The PDK used here is ASAP7 with modified .lib files: the timing, capacitance and power values were changed, while the .lef, .gds and wire RC files are unchanged. All results below are for the modified .lib, and differ from what the original PDK gives.

--- src/rtl/data_bus_arbiter.sv ---
// data_bus_arbiter: three-master round-robin arbiter and multiplexer for the
// 8-bit data memory port. Master 0 = CPU, 1 = stack, 2 = debug/DMA.
//
// state | meaning
// ------+---------------------------------------------------------------
// IDLE  | no owner; any request is arbitrated at the next edge
// BUSY  | owner_q holds the bus while its req is high; each granted cycle
//       | is one beat, and an unlocked owner can be pre-empted
//
// The design is intentionally Moore on state/owner plus req gating: grant
// follows the owner's req combinationally so a master dropping req sees
// its grant fall in the same cycle.
module data_bus_arbiter #(
    parameter int unsigned MAX_BURST = 4
) (
    input  logic       clk,
    input  logic       rst_n,
    input  logic [2:0] req,
    input  logic [2:0] lock,
    input  logic [2:0] wr,
    input  logic [7:0] addr0,
    input  logic [7:0] addr1,
    input  logic [7:0] addr2,
    input  logic [7:0] dout0,
    input  logic [7:0] dout1,
    input  logic [7:0] dout2,
    output logic [2:0] grant,
    output logic [7:0] rd_data,
    output logic [7:0] mem_addr,
    output logic [7:0] mem_dout,
    output logic       mem_wr,
    output logic       mem_rd,
    input  logic [7:0] mem_din
);

    typedef enum logic {
        IDLE = 1'b0,
        BUSY = 1'b1
    } state_t;

    localparam logic [4:0] BURST_LIM = 5'(MAX_BURST);
    localparam logic [3:0] BEATS_MAX = 4'd15;

    state_t     state_q, state_d;
    logic [1:0] owner_q, owner_d;
    logic [1:0] last_q,  last_d;
    logic [3:0] beats_q, beats_d;

    logic       owner_req;
    logic       owner_lock;
    logic [2:0] others;
    logic       burst_done;

    // Round-robin pick: scan masters starting after 'prev', wrapping mod 3.
    // An out-of-range 'prev' restarts the scan at master 0.
    function automatic logic [1:0] rr_pick(input logic [2:0] r, input logic [1:0] prev);
        logic [1:0] c0, c1, c2;
        logic [1:0] pick;
        c0 = (prev == 2'd0) ? 2'd1 : (prev == 2'd1) ? 2'd2 : 2'd0;
        c1 = (c0 == 2'd2) ? 2'd0 : c0 + 2'd1;
        c2 = (c1 == 2'd2) ? 2'd0 : c1 + 2'd1;
        if (r[c0])
            pick = c0;
        else if (r[c1])
            pick = c1;
        else if (r[c2])
            pick = c2;
        else
            pick = 2'd0;
        return pick;
    endfunction

    // Owner's own request/lock and the requests from everyone else.
    always_comb begin
        owner_req  = 1'b0;
        owner_lock = 1'b0;
        others     = req;
        case (owner_q)
            2'd0: begin
                owner_req  = req[0];
                owner_lock = lock[0];
                others     = {req[2:1], 1'b0};
            end
            2'd1: begin
                owner_req  = req[1];
                owner_lock = lock[1];
                others     = {req[2], 1'b0, req[0]};
            end
            2'd2: begin
                owner_req  = req[2];
                owner_lock = lock[2];
                others     = {1'b0, req[1:0]};
            end
            default: begin
                owner_req  = 1'b0;
                owner_lock = 1'b0;
                others     = req;
            end
        endcase
    end

    // The current beat is the owner's MAX_BURST-th (or later) granted beat.
    assign burst_done = ({1'b0, beats_q} + 5'd1) >= BURST_LIM;

    // Next-state logic: arbitration, release hand-over and pre-emption.
    always_comb begin
        state_d = state_q;
        owner_d = owner_q;
        last_d  = last_q;
        beats_d = beats_q;
        case (state_q)
            IDLE: begin
                if (|req) begin
                    owner_d = rr_pick(req, last_q);
                    beats_d = 4'd0;
                    state_d = BUSY;
                end
            end
            BUSY: begin
                if (owner_q == 2'd3) begin
                    state_d = IDLE;
                end else if (!owner_req) begin
                    last_d = owner_q;
                    if (|others) begin
                        owner_d = rr_pick(others, owner_q);
                        beats_d = 4'd0;
                    end else begin
                        state_d = IDLE;
                    end
                end else if (burst_done && !owner_lock && (|others)) begin
                    // Pre-empted owner keeps req high and is re-queued by
                    // the round-robin order starting after itself.
                    last_d  = owner_q;
                    owner_d = rr_pick(others, owner_q);
                    beats_d = 4'd0;
                end else if (beats_q != BEATS_MAX) begin
                    beats_d = beats_q + 4'd1;
                end
            end
            default: begin
                state_d = IDLE;
            end
        endcase
    end

    // State registers with synchronous active-low reset; last=2 lets the CPU
    // win a tie right after reset.
    always_ff @(posedge clk) begin
        if (!rst_n) begin
            state_q <= IDLE;
            owner_q <= 2'd0;
            last_q  <= 2'd2;
            beats_q <= 4'd0;
        end else begin
            state_q <= state_d;
            owner_q <= owner_d;
            last_q  <= last_d;
            beats_q <= beats_d;
        end
    end

    // Grant and memory-port mux from the granted owner; all zero otherwise.
    always_comb begin
        grant    = 3'b000;
        mem_addr = 8'h00;
        mem_dout = 8'h00;
        mem_wr   = 1'b0;
        mem_rd   = 1'b0;
        if (state_q == BUSY && owner_req) begin
            case (owner_q)
                2'd0: begin
                    grant    = 3'b001;
                    mem_addr = addr0;
                    mem_dout = dout0;
                    mem_wr   = wr[0];
                    mem_rd   = ~wr[0];
                end
                2'd1: begin
                    grant    = 3'b010;
                    mem_addr = addr1;
                    mem_dout = dout1;
                    mem_wr   = wr[1];
                    mem_rd   = ~wr[1];
                end
                2'd2: begin
                    grant    = 3'b100;
                    mem_addr = addr2;
                    mem_dout = dout2;
                    mem_wr   = wr[2];
                    mem_rd   = ~wr[2];
                end
                default: begin
                    grant    = 3'b000;
                end
            endcase
        end
    end

    assign rd_data = mem_din;

endmodule

--- config.mk ---
export PLATFORM = asap7
export DESIGN_NAME = data_bus_arbiter
export DESIGN_NICKNAME = d
export VERILOG_FILES = /design/src/rtl/data_bus_arbiter.sv
export SDC_FILE = /design/constraint.sdc
export NUM_CORES = 1
export LEC_CHECK = 0
export ABC_AREA = 1
export BUFFER_PORTS_ARGS = -buffer_cell BUFx2_ASAP7_75t_R
export CAP_MARGIN = 15
export CORE_UTILIZATION = 35
export CORNER = TC
export DETAILED_ROUTE_END_ITERATION = 10
export PLACE_DENSITY = 0.77
export SKIP_LAST_GASP = 1
export SYNTH_ARGS = -nofsm -noshare
export SYNTH_HDL_FRONTEND = slang
export SYNTH_SLANG_ARGS = --single-unit
export TC_NLDM_LIB_FILES = /design/modified/asap7sc7p5t_AO_RVT_TT_nldm_211120.lib /design/modified/asap7sc7p5t_INVBUF_RVT_TT_nldm_220122.lib /design/modified/asap7sc7p5t_OA_RVT_TT_nldm_211120.lib /design/modified/asap7sc7p5t_SIMPLE_RVT_TT_nldm_211120.lib /design/modified/asap7sc7p5t_SEQ_RVT_TT_nldm_220123.lib
--- constraint.sdc ---
# times in ps, capacitances in fF
create_clock -name clk -period 440 [get_ports clk]
set_input_delay 44 -clock clk [delete_from_list [all_inputs] [get_ports clk]]
set_output_delay 44 -clock clk [all_outputs]
set_load 2 [all_outputs]
--- asap7_excerpts/config.mk ---
# From asap7/config.mk (excerpt)
# The design's config.mk overrides what is set with ?=.
export DONT_USE_CELLS          = *x1p*_ASAP7* *xp*_ASAP7*
export DONT_USE_CELLS          += SDF* ICG*
export PLACE_DENSITY ?= 0.60
export MIN_ROUTING_LAYER       ?= M2
export MIN_CLK_ROUTING_LAYER   ?= M4
export MAX_ROUTING_LAYER       ?= M7
--- asap7_excerpts/tech.lef ---
# From asap7/lef/asap7_tech_1x_201209.lef (excerpt)
LAYER M2
  TYPE ROUTING ;
  DIRECTION HORIZONTAL ;
  WIDTH 0.018 ;
  PITCH 0.045 0.036 ;
END M2
LAYER M3
  TYPE ROUTING ;
  DIRECTION VERTICAL ;
  PITCH 0.036 ;
  WIDTH 0.018 ;
END M3
LAYER M4
  TYPE ROUTING ;
  DIRECTION HORIZONTAL ;
  PITCH 0.048 ;
  WIDTH 0.024 ;
END M4
LAYER M5
  TYPE ROUTING ;
  DIRECTION VERTICAL ;
  PITCH 0.048 ;
  WIDTH 0.024 ;
END M5
LAYER M6
  TYPE ROUTING ;
  DIRECTION HORIZONTAL ;
  PITCH 0.064 ;
  WIDTH 0.032 ;
END M6
LAYER M7
  TYPE ROUTING ;
  DIRECTION VERTICAL ;
  PITCH 0.064 ;
  WIDTH 0.032 ;
  TYPE ROUTING ;
  DIRECTION VERTICAL ;
END M7
# From asap7/lef/asap7sc7p5t_28_R_1x_220121a.lef (excerpt)
SITE asap7sc7p5t
  CLASS CORE ;
  SIZE 0.054 BY 0.270 ;
END asap7sc7p5t
--- asap7_excerpts/setRC.tcl ---
# From asap7/setRC.tcl (excerpt)
# Resistance in kohm and capacitance in fF, per um of wire. Final timing uses extracted values instead.
set_layer_rc -layer M2 -resistance 4.62311E-02 -capacitance 1.84542E-01
set_layer_rc -layer M3 -resistance 3.63251E-02 -capacitance 1.53955E-01
set_layer_rc -layer M4 -resistance 2.03083E-02 -capacitance 1.89434E-01
set_layer_rc -layer M5 -resistance 1.93005E-02 -capacitance 1.71593E-01
set_layer_rc -layer M6 -resistance 1.18619E-02 -capacitance 1.76146E-01
set_layer_rc -layer M7 -resistance 1.25311E-02 -capacitance 1.47030E-01
set_wire_rc -signal -resistance 3.23151E-02 -capacitance 1.73323E-01
set_wire_rc -clock -resistance 5.13971E-02 -capacitance 1.44549E-01
--- asap7_excerpts/modified/cells.lib ---
/* modified .lib: these are not the original PDK's values */
/* Excerpt of the modified library that the flow read. Cells: for some kinds of gate, the type with
   the most total area after synthesis. It also covers part of the worst setup path after synthesis.
   Some of that path's arcs have their delay table, with only the index points near the path's slews
   and loads. Where several tables fit an arc's edges, the slowest sets its delay; tables that set
   no delay on this path are left out. Further tables are examples, with their first few index
   points only. All files have the units and conditions of the first. Other cells, attributes and
   tables are omitted. */
/* /design/modified/asap7sc7p5t_AO_RVT_TT_nldm_211120.lib (modified) */
library (asap7sc7p5t_AO_RVT_TT_nldm_211120) {
  delay_model : table_lookup;
  capacitive_load_unit (1,ff);
  leakage_power_unit : "1pW";
  time_unit : "1ps";
  voltage_unit : "1V";
  input_threshold_pct_fall : 50;
  input_threshold_pct_rise : 50;
  nom_voltage : 0.7;
  output_threshold_pct_fall : 50;
  output_threshold_pct_rise : 50;
  slew_lower_threshold_pct_fall : 10;
  slew_lower_threshold_pct_rise : 10;
  slew_upper_threshold_pct_fall : 90;
  slew_upper_threshold_pct_rise : 90;
  lu_table_template (delay_template_7x7_x1) {
    variable_1 : input_net_transition;
    variable_2 : total_output_net_capacitance;
  }
  power_lut_template (power_template_7x7_x1) {
    variable_1 : input_transition_time;
    variable_2 : total_output_net_capacitance;
  }
  cell (AO32x1_ASAP7_75t_R) {
    area : 0.11664;
    pin (Y) {
      direction : output;
      function : "(A1 * A2 * A3) + (B1 * B2)";
      max_capacitance : 46.08;
      timing () {
        related_pin : "B2";
        timing_sense : positive_unate;
        timing_type : combinational;
        when : "(A1 * A2 * !A3 * B1)";
        cell_fall (delay_template_7x7_x1) {
          index_1 ("40, 80");
          index_2 ("0.72, 1.44, 2.88");
          values ( \
            "67.5089, 73.2997, 82.9002", \
            "85.3377, 91.3933, 101.365" \
          );
        }
      }
    }
    pin (A1) {
      direction : input;
      capacitance : 0.462207;
      rise_capacitance : 0.45863;
      fall_capacitance : 0.462207;
    }
    pin (A2) {
      direction : input;
      capacitance : 0.383522;
      rise_capacitance : 0.383522;
      fall_capacitance : 0.380127;
    }
    pin (A3) {
      direction : input;
      capacitance : 0.428101;
      rise_capacitance : 0.428101;
      fall_capacitance : 0.424167;
    }
    pin (B1) {
      direction : input;
      capacitance : 0.407607;
      rise_capacitance : 0.407607;
      fall_capacitance : 0.407594;
    }
    pin (B2) {
      direction : input;
      capacitance : 0.369042;
      rise_capacitance : 0.369042;
      fall_capacitance : 0.363836;
    }
  }
  cell (AOI21x1_ASAP7_75t_R) {
    area : 0.11664;
    leakage_power () {
      value : 318.667;
    }
    pin (Y) {
      direction : output;
      function : "(!A1 * !B) + (!A2 * !B)";
      max_capacitance : 23.04;
      internal_power () {
        related_pin : "B";
        when : "(!A1 * !A2)";
        rise_power (power_template_7x7_x1) {
          index_1 ("5, 10, 20");
          index_2 ("0.36, 0.72, 1.44");
          values ( \
            "0.342437, 0.347765, 0.354267", \
            "0.334681, 0.341308, 0.347304", \
            "0.334328, 0.334245, 0.336325" \
          );
        }
      }
    }
    pin (A1) {
      direction : input;
      capacitance : 1.02352;
      rise_capacitance : 1.01092;
      fall_capacitance : 1.02352;
    }
    pin (A2) {
      direction : input;
      capacitance : 0.886226;
      rise_capacitance : 0.886226;
      fall_capacitance : 0.885468;
    }
    pin (B) {
      direction : input;
      capacitance : 1.04362;
      rise_capacitance : 1.04362;
      fall_capacitance : 1.04181;
    }
  }
}
/* /design/modified/asap7sc7p5t_INVBUF_RVT_TT_nldm_220122.lib (modified) */
library (asap7sc7p5t_INVBUF_RVT_TT_nldm_211120) {
  lu_table_template (delay_template_7x7_x1) {
    variable_1 : input_net_transition;
    variable_2 : total_output_net_capacitance;
  }
  cell (BUFx2_ASAP7_75t_R) {
    area : 0.0729;
    leakage_power () {
      value : 222.374;
    }
    pin (Y) {
      direction : output;
      function : "A";
      max_capacitance : 92.16;
    }
    pin (A) {
      direction : input;
      capacitance : 0.368653;
      rise_capacitance : 0.368653;
      fall_capacitance : 0.368619;
    }
  }
  cell (BUFx6f_ASAP7_75t_R) {
    area : 0.1458;
    pin (Y) {
      direction : output;
      function : "A";
      max_capacitance : 184.32;
      timing () {
        related_pin : "A";
        timing_sense : positive_unate;
        timing_type : combinational;
        cell_fall (delay_template_7x7_x1) {
          index_1 ("20, 40");
          index_2 ("2.88, 5.76");
          values ( \
            "29.552, 32.6357", \
            "37.9104, 41.1472" \
          );
        }
      }
    }
    pin (A) {
      direction : input;
      capacitance : 0.82998;
      rise_capacitance : 0.829166;
      fall_capacitance : 0.82998;
    }
  }
  cell (INVx1_ASAP7_75t_R) {
    area : 0.04374;
    leakage_power () {
      value : 139.152;
    }
    pin (Y) {
      direction : output;
      function : "!A";
      max_capacitance : 46.08;
    }
    pin (A) {
      direction : input;
      capacitance : 0.421551;
      rise_capacitance : 0.421551;
      fall_capacitance : 0.42136;
    }
  }
  cell (INVx5_ASAP7_75t_R) {
    area : 0.10206;
    pin (Y) {
      direction : output;
      function : "!A";
      max_capacitance : 184.32;
      timing () {
        related_pin : "A";
        timing_sense : negative_unate;
        timing_type : combinational;
        cell_rise (delay_template_7x7_x1) {
          index_1 ("10, 20");
          index_2 ("2.88, 5.76");
          values ( \
            "10.6934, 14.0084", \
            "14.1386, 18.5398" \
          );
        }
      }
    }
    pin (A) {
      direction : input;
      capacitance : 1.97709;
      rise_capacitance : 1.97673;
      fall_capacitance : 1.97709;
    }
  }
}
/* /design/modified/asap7sc7p5t_OA_RVT_TT_nldm_211120.lib (modified) */
library (asap7sc7p5t_OA_RVT_TT_nldm_211120) {
  lu_table_template (delay_template_7x7_x1) {
    variable_1 : input_net_transition;
    variable_2 : total_output_net_capacitance;
  }
  cell (OA21x2_ASAP7_75t_R) {
    area : 0.10206;
    leakage_power () {
      value : 424.995;
    }
    pin (Y) {
      direction : output;
      function : "(A1 * B) + (A2 * B)";
      max_capacitance : 92.16;
    }
    pin (A1) {
      direction : input;
      capacitance : 0.560231;
      rise_capacitance : 0.552616;
      fall_capacitance : 0.560231;
    }
    pin (A2) {
      direction : input;
      capacitance : 0.59074;
      rise_capacitance : 0.589763;
      fall_capacitance : 0.59074;
    }
    pin (B) {
      direction : input;
      capacitance : 0.578381;
      rise_capacitance : 0.578381;
      fall_capacitance : 0.570762;
    }
  }
  cell (OAI21x1_ASAP7_75t_R) {
    area : 0.11664;
    pin (Y) {
      direction : output;
      function : "(!A1 * !A2) + (!B)";
      max_capacitance : 46.08;
      timing () {
        related_pin : "A2";
        timing_sense : negative_unate;
        timing_type : combinational;
        cell_rise (delay_template_7x7_x1) {
          index_1 ("5, 10, 20");
          index_2 ("2.88, 5.76");
          values ( \
            "37.0293, 59.0048", \
            "39.7609, 61.794", \
            "45.0265, 67.0789" \
          );
        }
      }
    }
    pin (A1) {
      direction : input;
      capacitance : 1.12352;
      rise_capacitance : 1.12352;
      fall_capacitance : 1.10802;
    }
    pin (A2) {
      direction : input;
      capacitance : 0.962022;
      rise_capacitance : 0.962022;
      fall_capacitance : 0.961946;
    }
    pin (B) {
      direction : input;
      capacitance : 1.2632;
      rise_capacitance : 1.26104;
      fall_capacitance : 1.2632;
    }
  }
}
/* /design/modified/asap7sc7p5t_SIMPLE_RVT_TT_nldm_211120.lib (modified) */
library (asap7sc7p5t_SIMPLE_RVT_TT_nldm_211120) {
  lu_table_template (delay_template_7x7_x1) {
    variable_1 : input_net_transition;
    variable_2 : total_output_net_capacitance;
  }
  power_lut_template (power_template_7x7_x1) {
    variable_1 : input_transition_time;
    variable_2 : total_output_net_capacitance;
  }
  cell (AND2x4_ASAP7_75t_R) {
    area : 0.1458;
    pin (Y) {
      direction : output;
      function : "(A * B)";
      max_capacitance : 184.32;
      timing () {
        related_pin : "A";
        timing_sense : positive_unate;
        timing_type : combinational;
        cell_fall (delay_template_7x7_x1) {
          index_1 ("20, 40, 80");
          index_2 ("2.88, 5.76");
          values ( \
            "27.2243, 30.6404", \
            "34.5902, 38.0037", \
            "45.057, 48.8342" \
          );
        }
      }
    }
    pin (A) {
      direction : input;
      capacitance : 1.02282;
      rise_capacitance : 1.02282;
      fall_capacitance : 1.00014;
    }
    pin (B) {
      direction : input;
      capacitance : 0.986417;
      rise_capacitance : 0.98545;
      fall_capacitance : 0.986417;
    }
  }
  cell (AND3x1_ASAP7_75t_R) {
    area : 0.08748;
    leakage_power () {
      value : 255.93;
    }
    pin (Y) {
      direction : output;
      function : "(A * B * C)";
      max_capacitance : 46.08;
      internal_power () {
        related_pin : "C";
        rise_power (power_template_7x7_x1) {
          index_1 ("5, 10");
          index_2 ("0.72, 1.44");
          values ( \
            "0.149032, 0.155533", \
            "0.144131, 0.150335" \
          );
        }
      }
    }
    pin (A) {
      direction : input;
      capacitance : 0.589755;
      rise_capacitance : 0.589102;
      fall_capacitance : 0.589755;
    }
    pin (B) {
      direction : input;
      capacitance : 0.553015;
      rise_capacitance : 0.553015;
      fall_capacitance : 0.541101;
    }
    pin (C) {
      direction : input;
      capacitance : 0.55229;
      rise_capacitance : 0.55229;
      fall_capacitance : 0.539277;
    }
  }
  cell (NAND2x1_ASAP7_75t_R) {
    area : 0.08748;
    leakage_power () {
      value : 120.431;
    }
    pin (Y) {
      direction : output;
      function : "(!A) + (!B)";
      max_capacitance : 46.08;
    }
    pin (A) {
      direction : input;
      capacitance : 0.891165;
      rise_capacitance : 0.891165;
      fall_capacitance : 0.858574;
    }
    pin (B) {
      direction : input;
      capacitance : 0.891298;
      rise_capacitance : 0.889959;
      fall_capacitance : 0.891298;
    }
  }
  cell (NAND2x2_ASAP7_75t_R) {
    area : 0.1458;
    pin (Y) {
      direction : output;
      function : "(!A) + (!B)";
      max_capacitance : 92.16;
      timing () {
        related_pin : "A";
        timing_sense : negative_unate;
        timing_type : combinational;
        cell_fall (delay_template_7x7_x1) {
          index_1 ("5, 10, 20");
          index_2 ("1.44, 2.88, 5.76");
          values ( \
            "13.1728, 16.9166, 24.2915", \
            "15.5035, 19.2875, 26.6907", \
            "18.6275, 23.0707, 31.0235" \
          );
        }
      }
    }
    pin (A) {
      direction : input;
      capacitance : 1.72985;
      rise_capacitance : 1.72985;
      fall_capacitance : 1.66279;
    }
    pin (B) {
      direction : input;
      capacitance : 1.83557;
      rise_capacitance : 1.83433;
      fall_capacitance : 1.83557;
    }
  }
  cell (NOR2x1_ASAP7_75t_R) {
    area : 0.08748;
    leakage_power () {
      value : 233.058;
    }
    pin (Y) {
      direction : output;
      function : "(!A * !B)";
      max_capacitance : 46.08;
    }
    pin (A) {
      direction : input;
      capacitance : 0.941278;
      rise_capacitance : 0.905918;
      fall_capacitance : 0.941278;
    }
    pin (B) {
      direction : input;
      capacitance : 0.956149;
      rise_capacitance : 0.956149;
      fall_capacitance : 0.953827;
    }
  }
  cell (NOR2x2_ASAP7_75t_R) {
    area : 0.1458;
    pin (Y) {
      direction : output;
      function : "(!A * !B)";
      max_capacitance : 92.16;
      timing () {
        related_pin : "B";
        timing_sense : negative_unate;
        timing_type : combinational;
        cell_fall (delay_template_7x7_x1) {
          index_1 ("80, 160");
          index_2 ("2.88, 5.76, 11.52");
          values ( \
            "49.1513, 66.3335, 91.9081", \
            "65.8974, 89.2885, 124.448" \
          );
        }
      }
    }
    pin (A) {
      direction : input;
      capacitance : 1.81494;
      rise_capacitance : 1.75088;
      fall_capacitance : 1.81494;
    }
    pin (B) {
      direction : input;
      capacitance : 1.92778;
      rise_capacitance : 1.92778;
      fall_capacitance : 1.92091;
    }
  }
  cell (OR2x2_ASAP7_75t_R) {
    area : 0.08748;
    leakage_power () {
      value : 321.398;
    }
    pin (Y) {
      direction : output;
      function : "(A) + (B)";
      max_capacitance : 92.16;
      timing () {
        related_pin : "A";
        timing_sense : positive_unate;
        timing_type : combinational;
        cell_rise (delay_template_7x7_x1) {
          index_1 ("5, 10, 20");
          index_2 ("1.44, 2.88, 5.76");
          values ( \
            "25.6054, 30.2744, 38.6266", \
            "28.0469, 32.7379, 41.094", \
            "32.7071, 37.3376, 45.6902" \
          );
        }
      }
    }
    pin (A) {
      direction : input;
      capacitance : 0.511784;
      rise_capacitance : 0.500413;
      fall_capacitance : 0.511784;
    }
    pin (B) {
      direction : input;
      capacitance : 0.525972;
      rise_capacitance : 0.525972;
      fall_capacitance : 0.524755;
    }
  }
  cell (XOR2x2_ASAP7_75t_R) {
    area : 0.16038;
    leakage_power () {
      value : 323.048;
    }
    pin (Y) {
      direction : output;
      function : "(A * !B) + (!A * B)";
      max_capacitance : 92.16;
      timing () {
        related_pin : "A";
        timing_sense : positive_unate;
        timing_type : combinational;
        when : "!B";
        cell_rise (delay_template_7x7_x1) {
          index_1 ("5, 10, 20");
          index_2 ("1.44, 2.88");
          values ( \
            "31.3564, 36.6743", \
            "32.9984, 38.3127", \
            "36.0431, 41.3326" \
          );
        }
      }
    }
    pin (A) {
      direction : input;
      capacitance : 0.745878;
      rise_capacitance : 0.679709;
      fall_capacitance : 0.745878;
    }
    pin (B) {
      direction : input;
      capacitance : 0.787345;
      rise_capacitance : 0.787345;
      fall_capacitance : 0.781113;
    }
  }
}
/* /design/modified/asap7sc7p5t_SEQ_RVT_TT_nldm_220123.lib (modified) */
library (asap7sc7p5t_SEQ_RVT_TT_nldm_220123) {
  lu_table_template (delay_template_7x7) {
    variable_1 : input_net_transition;
    variable_2 : total_output_net_capacitance;
  }
  power_lut_template (passive_power_template_7x1) {
    variable_1 : input_transition_time;
  }
  cell (DFFHQNx1_ASAP7_75t_R) {
    area : 0.2916;
    leakage_power () {
      value : 305.55;
    }
    pin (QN) {
      direction : output;
      function : "IQN";
      max_capacitance : 46.08;
      timing () {
        related_pin : "CLK";
        timing_sense : non_unate;
        timing_type : rising_edge;
        cell_fall (delay_template_7x7) {
          index_1 ("5, 10");
          index_2 ("0.72, 1.44");
          values ( \
            "59.9234, 66.8304", \
            "62.2186, 69.1238" \
          );
        }
      }
    }
    pin (CLK) {
      direction : input;
      capacitance : 0.488978;
      rise_capacitance : 0.488701;
      fall_capacitance : 0.488978;
      internal_power () {
        when : "(!D * !QN)";
        fall_power (passive_power_template_7x1) {
          index_1 ("5, 10, 20");
          values ( \
            "1.00995, 1.00391, 0.993531" \
          );
        }
      }
    }
    pin (D) {
      direction : input;
      capacitance : 0.575587;
      rise_capacitance : 0.575587;
      fall_capacitance : 0.572377;
    }
    ff (IQN,IQNN) {
      clocked_on : "CLK";
      next_state : "!D";
    }
  }
}
Results with the modified .lib:
### Use of the excerpt's cells after synthesis

Cells by type:

| library cell | number | total area (um2) |
|---|---|---|
| AND3x1 | 37 | 3.237 |
| DFFHQNx1 | 9 | 2.624 |
| AOI21x1 | 16 | 1.866 |
| OA21x2 | 14 | 1.429 |
| BUFx2 | 17 | 1.239 |
| INVx1 | 25 | 1.094 |
| NAND2x1 | 10 | 0.875 |
| AO32x1 | 6 | 0.700 |
| OAI21x1 | 5 | 0.583 |
| NOR2x1 | 4 | 0.350 |
| XOR2x2 | 2 | 0.321 |
| BUFx6f | 2 | 0.292 |
| NAND2x2 | 2 | 0.292 |
| INVx5 | 2 | 0.204 |
| AND2x4 | 1 | 0.146 |
| NOR2x2 | 1 | 0.146 |
| OR2x2 | 1 | 0.087 |
| other types (9) | 42 | 4.389 |
| total | 196 | 19.873 |

### Worst setup path after synthesis, arc by arc

No wires, ideal clock.

| start of the path | value |
|---|---|
| path type | reg-to-output |
| clock arrival at the launching flip-flop | 0.0 ps |

Arc by arc:

| library cell | pins | transitions | input slew (ps) | fanout | load capacitance (fF) | cell delay (ps) | arrival at the output (ps) |
|---|---|---|---|---|---|---|---|
| DFFHQNx1 | CLK->QN | rise->fall | 0.0 | 1 | 0.83 | 58.7 | 58.7 |
| BUFx6f | A->Y | fall->fall | 26.0 | 5 | 4.96 | 34.3 | 93.0 |
| INVx5 | A->Y | fall->rise | 15.0 | 3 | 2.65 | 12.1 | 105.1 |
| BUFx12f | A->Y | rise->rise | 12.7 | 10 | 6.93 | 25.5 | 130.6 |
| NAND2x2 | A->Y | rise->fall | 14.4 | 2 | 1.55 | 17.2 | 147.8 |
| AND2x4 | A->Y | fall->fall | 24.3 | 1 | 0.96 | 26.5 | 174.4 |
| OAI21x1 | A2->Y | fall->rise | 7.6 | 4 | 4.30 | 49.3 | 223.7 |
| NOR2x2 | B->Y | rise->fall | 87.7 | 5 | 3.46 | 54.3 | 278.0 |
| AO32x1 | B2->Y | fall->fall | 58.8 | 1 | 0.43 | 73.5 | 351.5 |
| BUFx3 | A->Y | fall->fall | 18.5 | 1 | 2.00 | 31.0 | 382.6 |

| at the end point | value |
|---|---|
| data arrival time | 382.6 ps |
| data required time | 396.0 ps |
| slack | 13.4 ps |

Results with the modified .lib:
==> results.md <==
- The wire length reported by the detailed router is 620 µm.
- The wire length of the first global-routing pass is 885 µm.
- During placement, the flow inserted port buffers numbering 79.
- The number of synthesis warnings is 1.
- The final core utilization is 0.5777.
- In this run the worst hold path is classified as primary input to register.
- The first detailed-routing pass took 3 iterations.
- Compared with the post-synthesis result, the final layout area differs by 59.06%.
- The share of the synthesized area in the top cell type is 0.1629.
- The critical register-to-register path startpoint is owner_q[1]$_SDFFE_PN0P_.
- The die outline area is 90.92 µm².
- The run finished, with violations left.
- STA puts the critical path data required time at 396 ps.
- The dominant cell type by area after synthesis is AND3x1.
- The initial utilization of the core area, before any placement, comes to 0.3632.
- The cell count after synthesis is 196.
- AND3x1 is the most common cell in the netlist.
- The later-pin clock latency in the skew report is 53 ps.
- The number of vias after detailed routing is 2079.
- In this run, CTS created clock tree buffers numbering 3.
- Once detail routing completed, the nets flagged for antenna violations numbered 0.
- The number of nets in the final layout is 358.
- By instance count, the cell type seen most on the critical path is BUFx6f.
- The signal on the critical path passes through BUFx6f, INVx8, NAND2x2, AND2x4, OAI21x1, BUFx6f, NOR2x2, AO32x1, BUFx3.
- The share of synthesized flip-flops with an asynchronous set or reset is 0.
- The mean cell area of the mapped netlist is 0.1014 µm².
- The final weighted congestion of routability-driven global placement is 0.5097.
- The number of antenna diodes in the final layout is 0.
- After synthesis the cells add up to 19.87 µm².
- IR analysis of the VDD net gives a maximum drop of 1.885 mV.
- Setup slack on the critical path of the routed design comes to -23.19 ps.
- The hold buffer count at cts is 0.
- The detailed-placement wirelength estimate is 448.6 µm.
- The clock passes through at most 2 buffers.
- Using the TritonRoute via totals, the vias-per-cell ratio works out to 6.044.
- Setup violations remaining at the end of the flow were counted as 19.
- STA classifies the critical path endpoint as an output pin.
- STA classifies the critical path startpoint as a register.
- The TritonCTS sink count is 9.
- The worst setup slack after placement is -9.781 ps.
- On the worst path, the slowest cell contributes a delay of 78 ps.
- By count the netlist is led by AND3x1 (37), INVx1 (25), BUFx2 (17).
- The final-report hold violation count came to 0.
- The critical path's slowest cell is DFFHQNx1.
- From bottom edge to top edge, the die measures 9.535 µm.
- The average detailed-routed wire length per instance is 1.802 µm.
- The clock tree skew after final layout is 2.712 ps.
- Derived from the worst setup path, the maximum achievable clock frequency is 2159 MHz.
- Across the run, the number of max-cap violations was 0.
- The power per unit of standard cell area is 9693 mW/mm².
- The total leakage power is 68.13 nW.
- In this run the number of H-tree levels came out at 1.
- The horizontal die dimension is 9.535 µm.
- The number of inserted filler cells in the final layout is 274.
- The synthesized netlist contains 26 unique library cells.
- Subtracting the final worst setup slack from the clock period gives 463.2 ps.
- Clock-pin slew was measured on the worst setup and hold paths at 25 ps.
- The via count of the first global-routing pass came to 1939.
- The startpoint of the most critical hold path is rst_n.
- The final setup TNS is -167.2 ps.
- Setup repair after global routing could not meet its margin everywhere.
- The DRC marker count from the first detailed-route iteration is 26.
- By area the synthesized netlist is led by AND3x1 (16%), DFFHQNx1 (13%), AOI21x1 (9.4%).
- The placeable core region is 54.72 µm².
- Counting every net in the synthesized netlist gives 263.
- The worst setup path category is register to output pin.
- Registers take 2.639 µm².
- The worst-case headroom to the max-slew limit is 0.7538.
- Entering global routing, the biggest net connects 24 pins.
- For this run, the leading register cell type out of synthesis is DFFHQNx1.
- TritonCTS built the clock tree.
- The aggregate global routing overflow is 0.
- The final cycle utilization of the critical path is 1.053.
- The maximum fanout along the worst path is 7.
- The fraction of final layout cells with drive strength greater than 1 is 0.5759.
- In the routed design, unresolved DRC markers number 0.
- The actual slew at the worst max-slew pin is 78.78 ps.
- The checks that failed: negative setup slack.
- The final number of max-transition violations was 0.
- The area of combinational cells with multiple inputs is 13.88 µm².
- The number of placement rows is 27.
- The number of top-level pins is 96.
- The total routing usage reported by global routing is 0.07544.
- In this run the clock root is driven by a BUFx2.
- The start point of the critical path is owner_q[0]$_SDFFE_PN0P_.
- Data on the critical path arrives at its endpoint at 419 ps.
- The fraction of the yosys area taken by sequential cells is 0.1321.
- After synthesis the netlist holds a flip-flop and latch count of 9.
==> final cells by class <==
cell class                      count  area share
Multi-Input combinational cell    132      0.4391
Timing Repair Buffer              113      0.3616
Sequential cell                     9     0.08349
Inverter                           30     0.05212
Tap cell                           54     0.04982
Clock buffer                        4     0.01061
Timing Repair inverter              2    0.003229
==> through the flow <==
stage | hold WS (ps) | power (mW) | instance area (µm²) | cells
2_1_floorplan | 45.06 | 0.1843 | 19.87 | 196
3_3_place_gp | 77.97 | 0.2162 | 26.55 | 315
4_1_cts | 14.38 | 0.2780 | 29.47 | 333
5_1_grt | 13.33 | 0.3146 | 31.61 | 344
6_report | 15.55 | 0.3064 | 31.61 | 344
3_5_place_dp | 78.98 | 0.2173 | 26.55 | 315
==> layout by cell type, fill, tap and decap left out, types with 8 or more instances in the layout <==
cell type | Yosys | routed
OA21x2 | 14 | 14
DFFHQNx1 | 9 | 8
AO22x1 | 9 | 8
BUFx3 | 4 | 9
AO21x1 | 11 | 11
AND3x1 | 37 | 36
BUFx2 | 17 | 66
INVx1 | 25 | 21
AOI21x1 | 16 | 16
NAND2x1 | 10 | 8
AND2x2 | 10 | 9
BUFx6f | 2 | 39
==> critical path, delay by kind of cell, from the launching register on <==
| kind | cells | cell delay [ps] |
|---|---|---|
| AOI/OAI and AO/OA | 2 | 92 |
| and+or+nand+nor | 3 | 67 |
| buffers and inverters | 4 | 126 |
| DFF | 1 | 78 |
==> flip-flops by register name (all words and copies together) (netlist names) <==
signal,flops
owner_q,2
beats_q,4
state_q,1
last_q,2
==> timing repair <==
item / CTS / global route
setup buffers: 11 / 8
cloned: 3 / 3
setup endpoints to repair: 22 / 20
hold endpoints to repair: 0 / 0
resized for setup: 29 / 24
pin swaps: 7 / 8
==> logic make-up after synthesis <==
| group | count (synthesis) | share of synthesized area |
|---|---|---|
| AND/OR/NAND/NOR | 66 | 0.3023 |
| buffers and inverters | 55 | 0.1878 |
| flip-flops | 9 | 0.1321 |
| AO/OA/AOI/OAI | 64 | 0.3617 |
| XOR/XNOR | 2 | 0.01614 |
==> power breakdown <==
group          switching [mW]  leakage [nW]  internal (mW)
clock network         0.00813         0.584         0.0180
logic                  0.0722          64.8          0.151
registers             0.00343          2.74         0.0532
==> layer usage <==
metal	wire (µm)	global-route usage
M3	281	0.1450
M7	0	0
M6	0	0.0007358
M5	28	0.02735
M4	82	0.02480
M2	228	0.1689
==> worst paths after layout <==
check,end,slack [ps],depth (start not counted)
hold / removal,owner_q[0]$_SDFFE_PN0P_,16,2
setup / recovery,mem_dout[6],-23,9
hold reg to reg,beats_q[2]$_SDFFE_PN0P_,98,2
setup reg to reg,last_q[1]$_SDFFE_PN1P_,-2,11
Power figures use the tool's default switching activity.
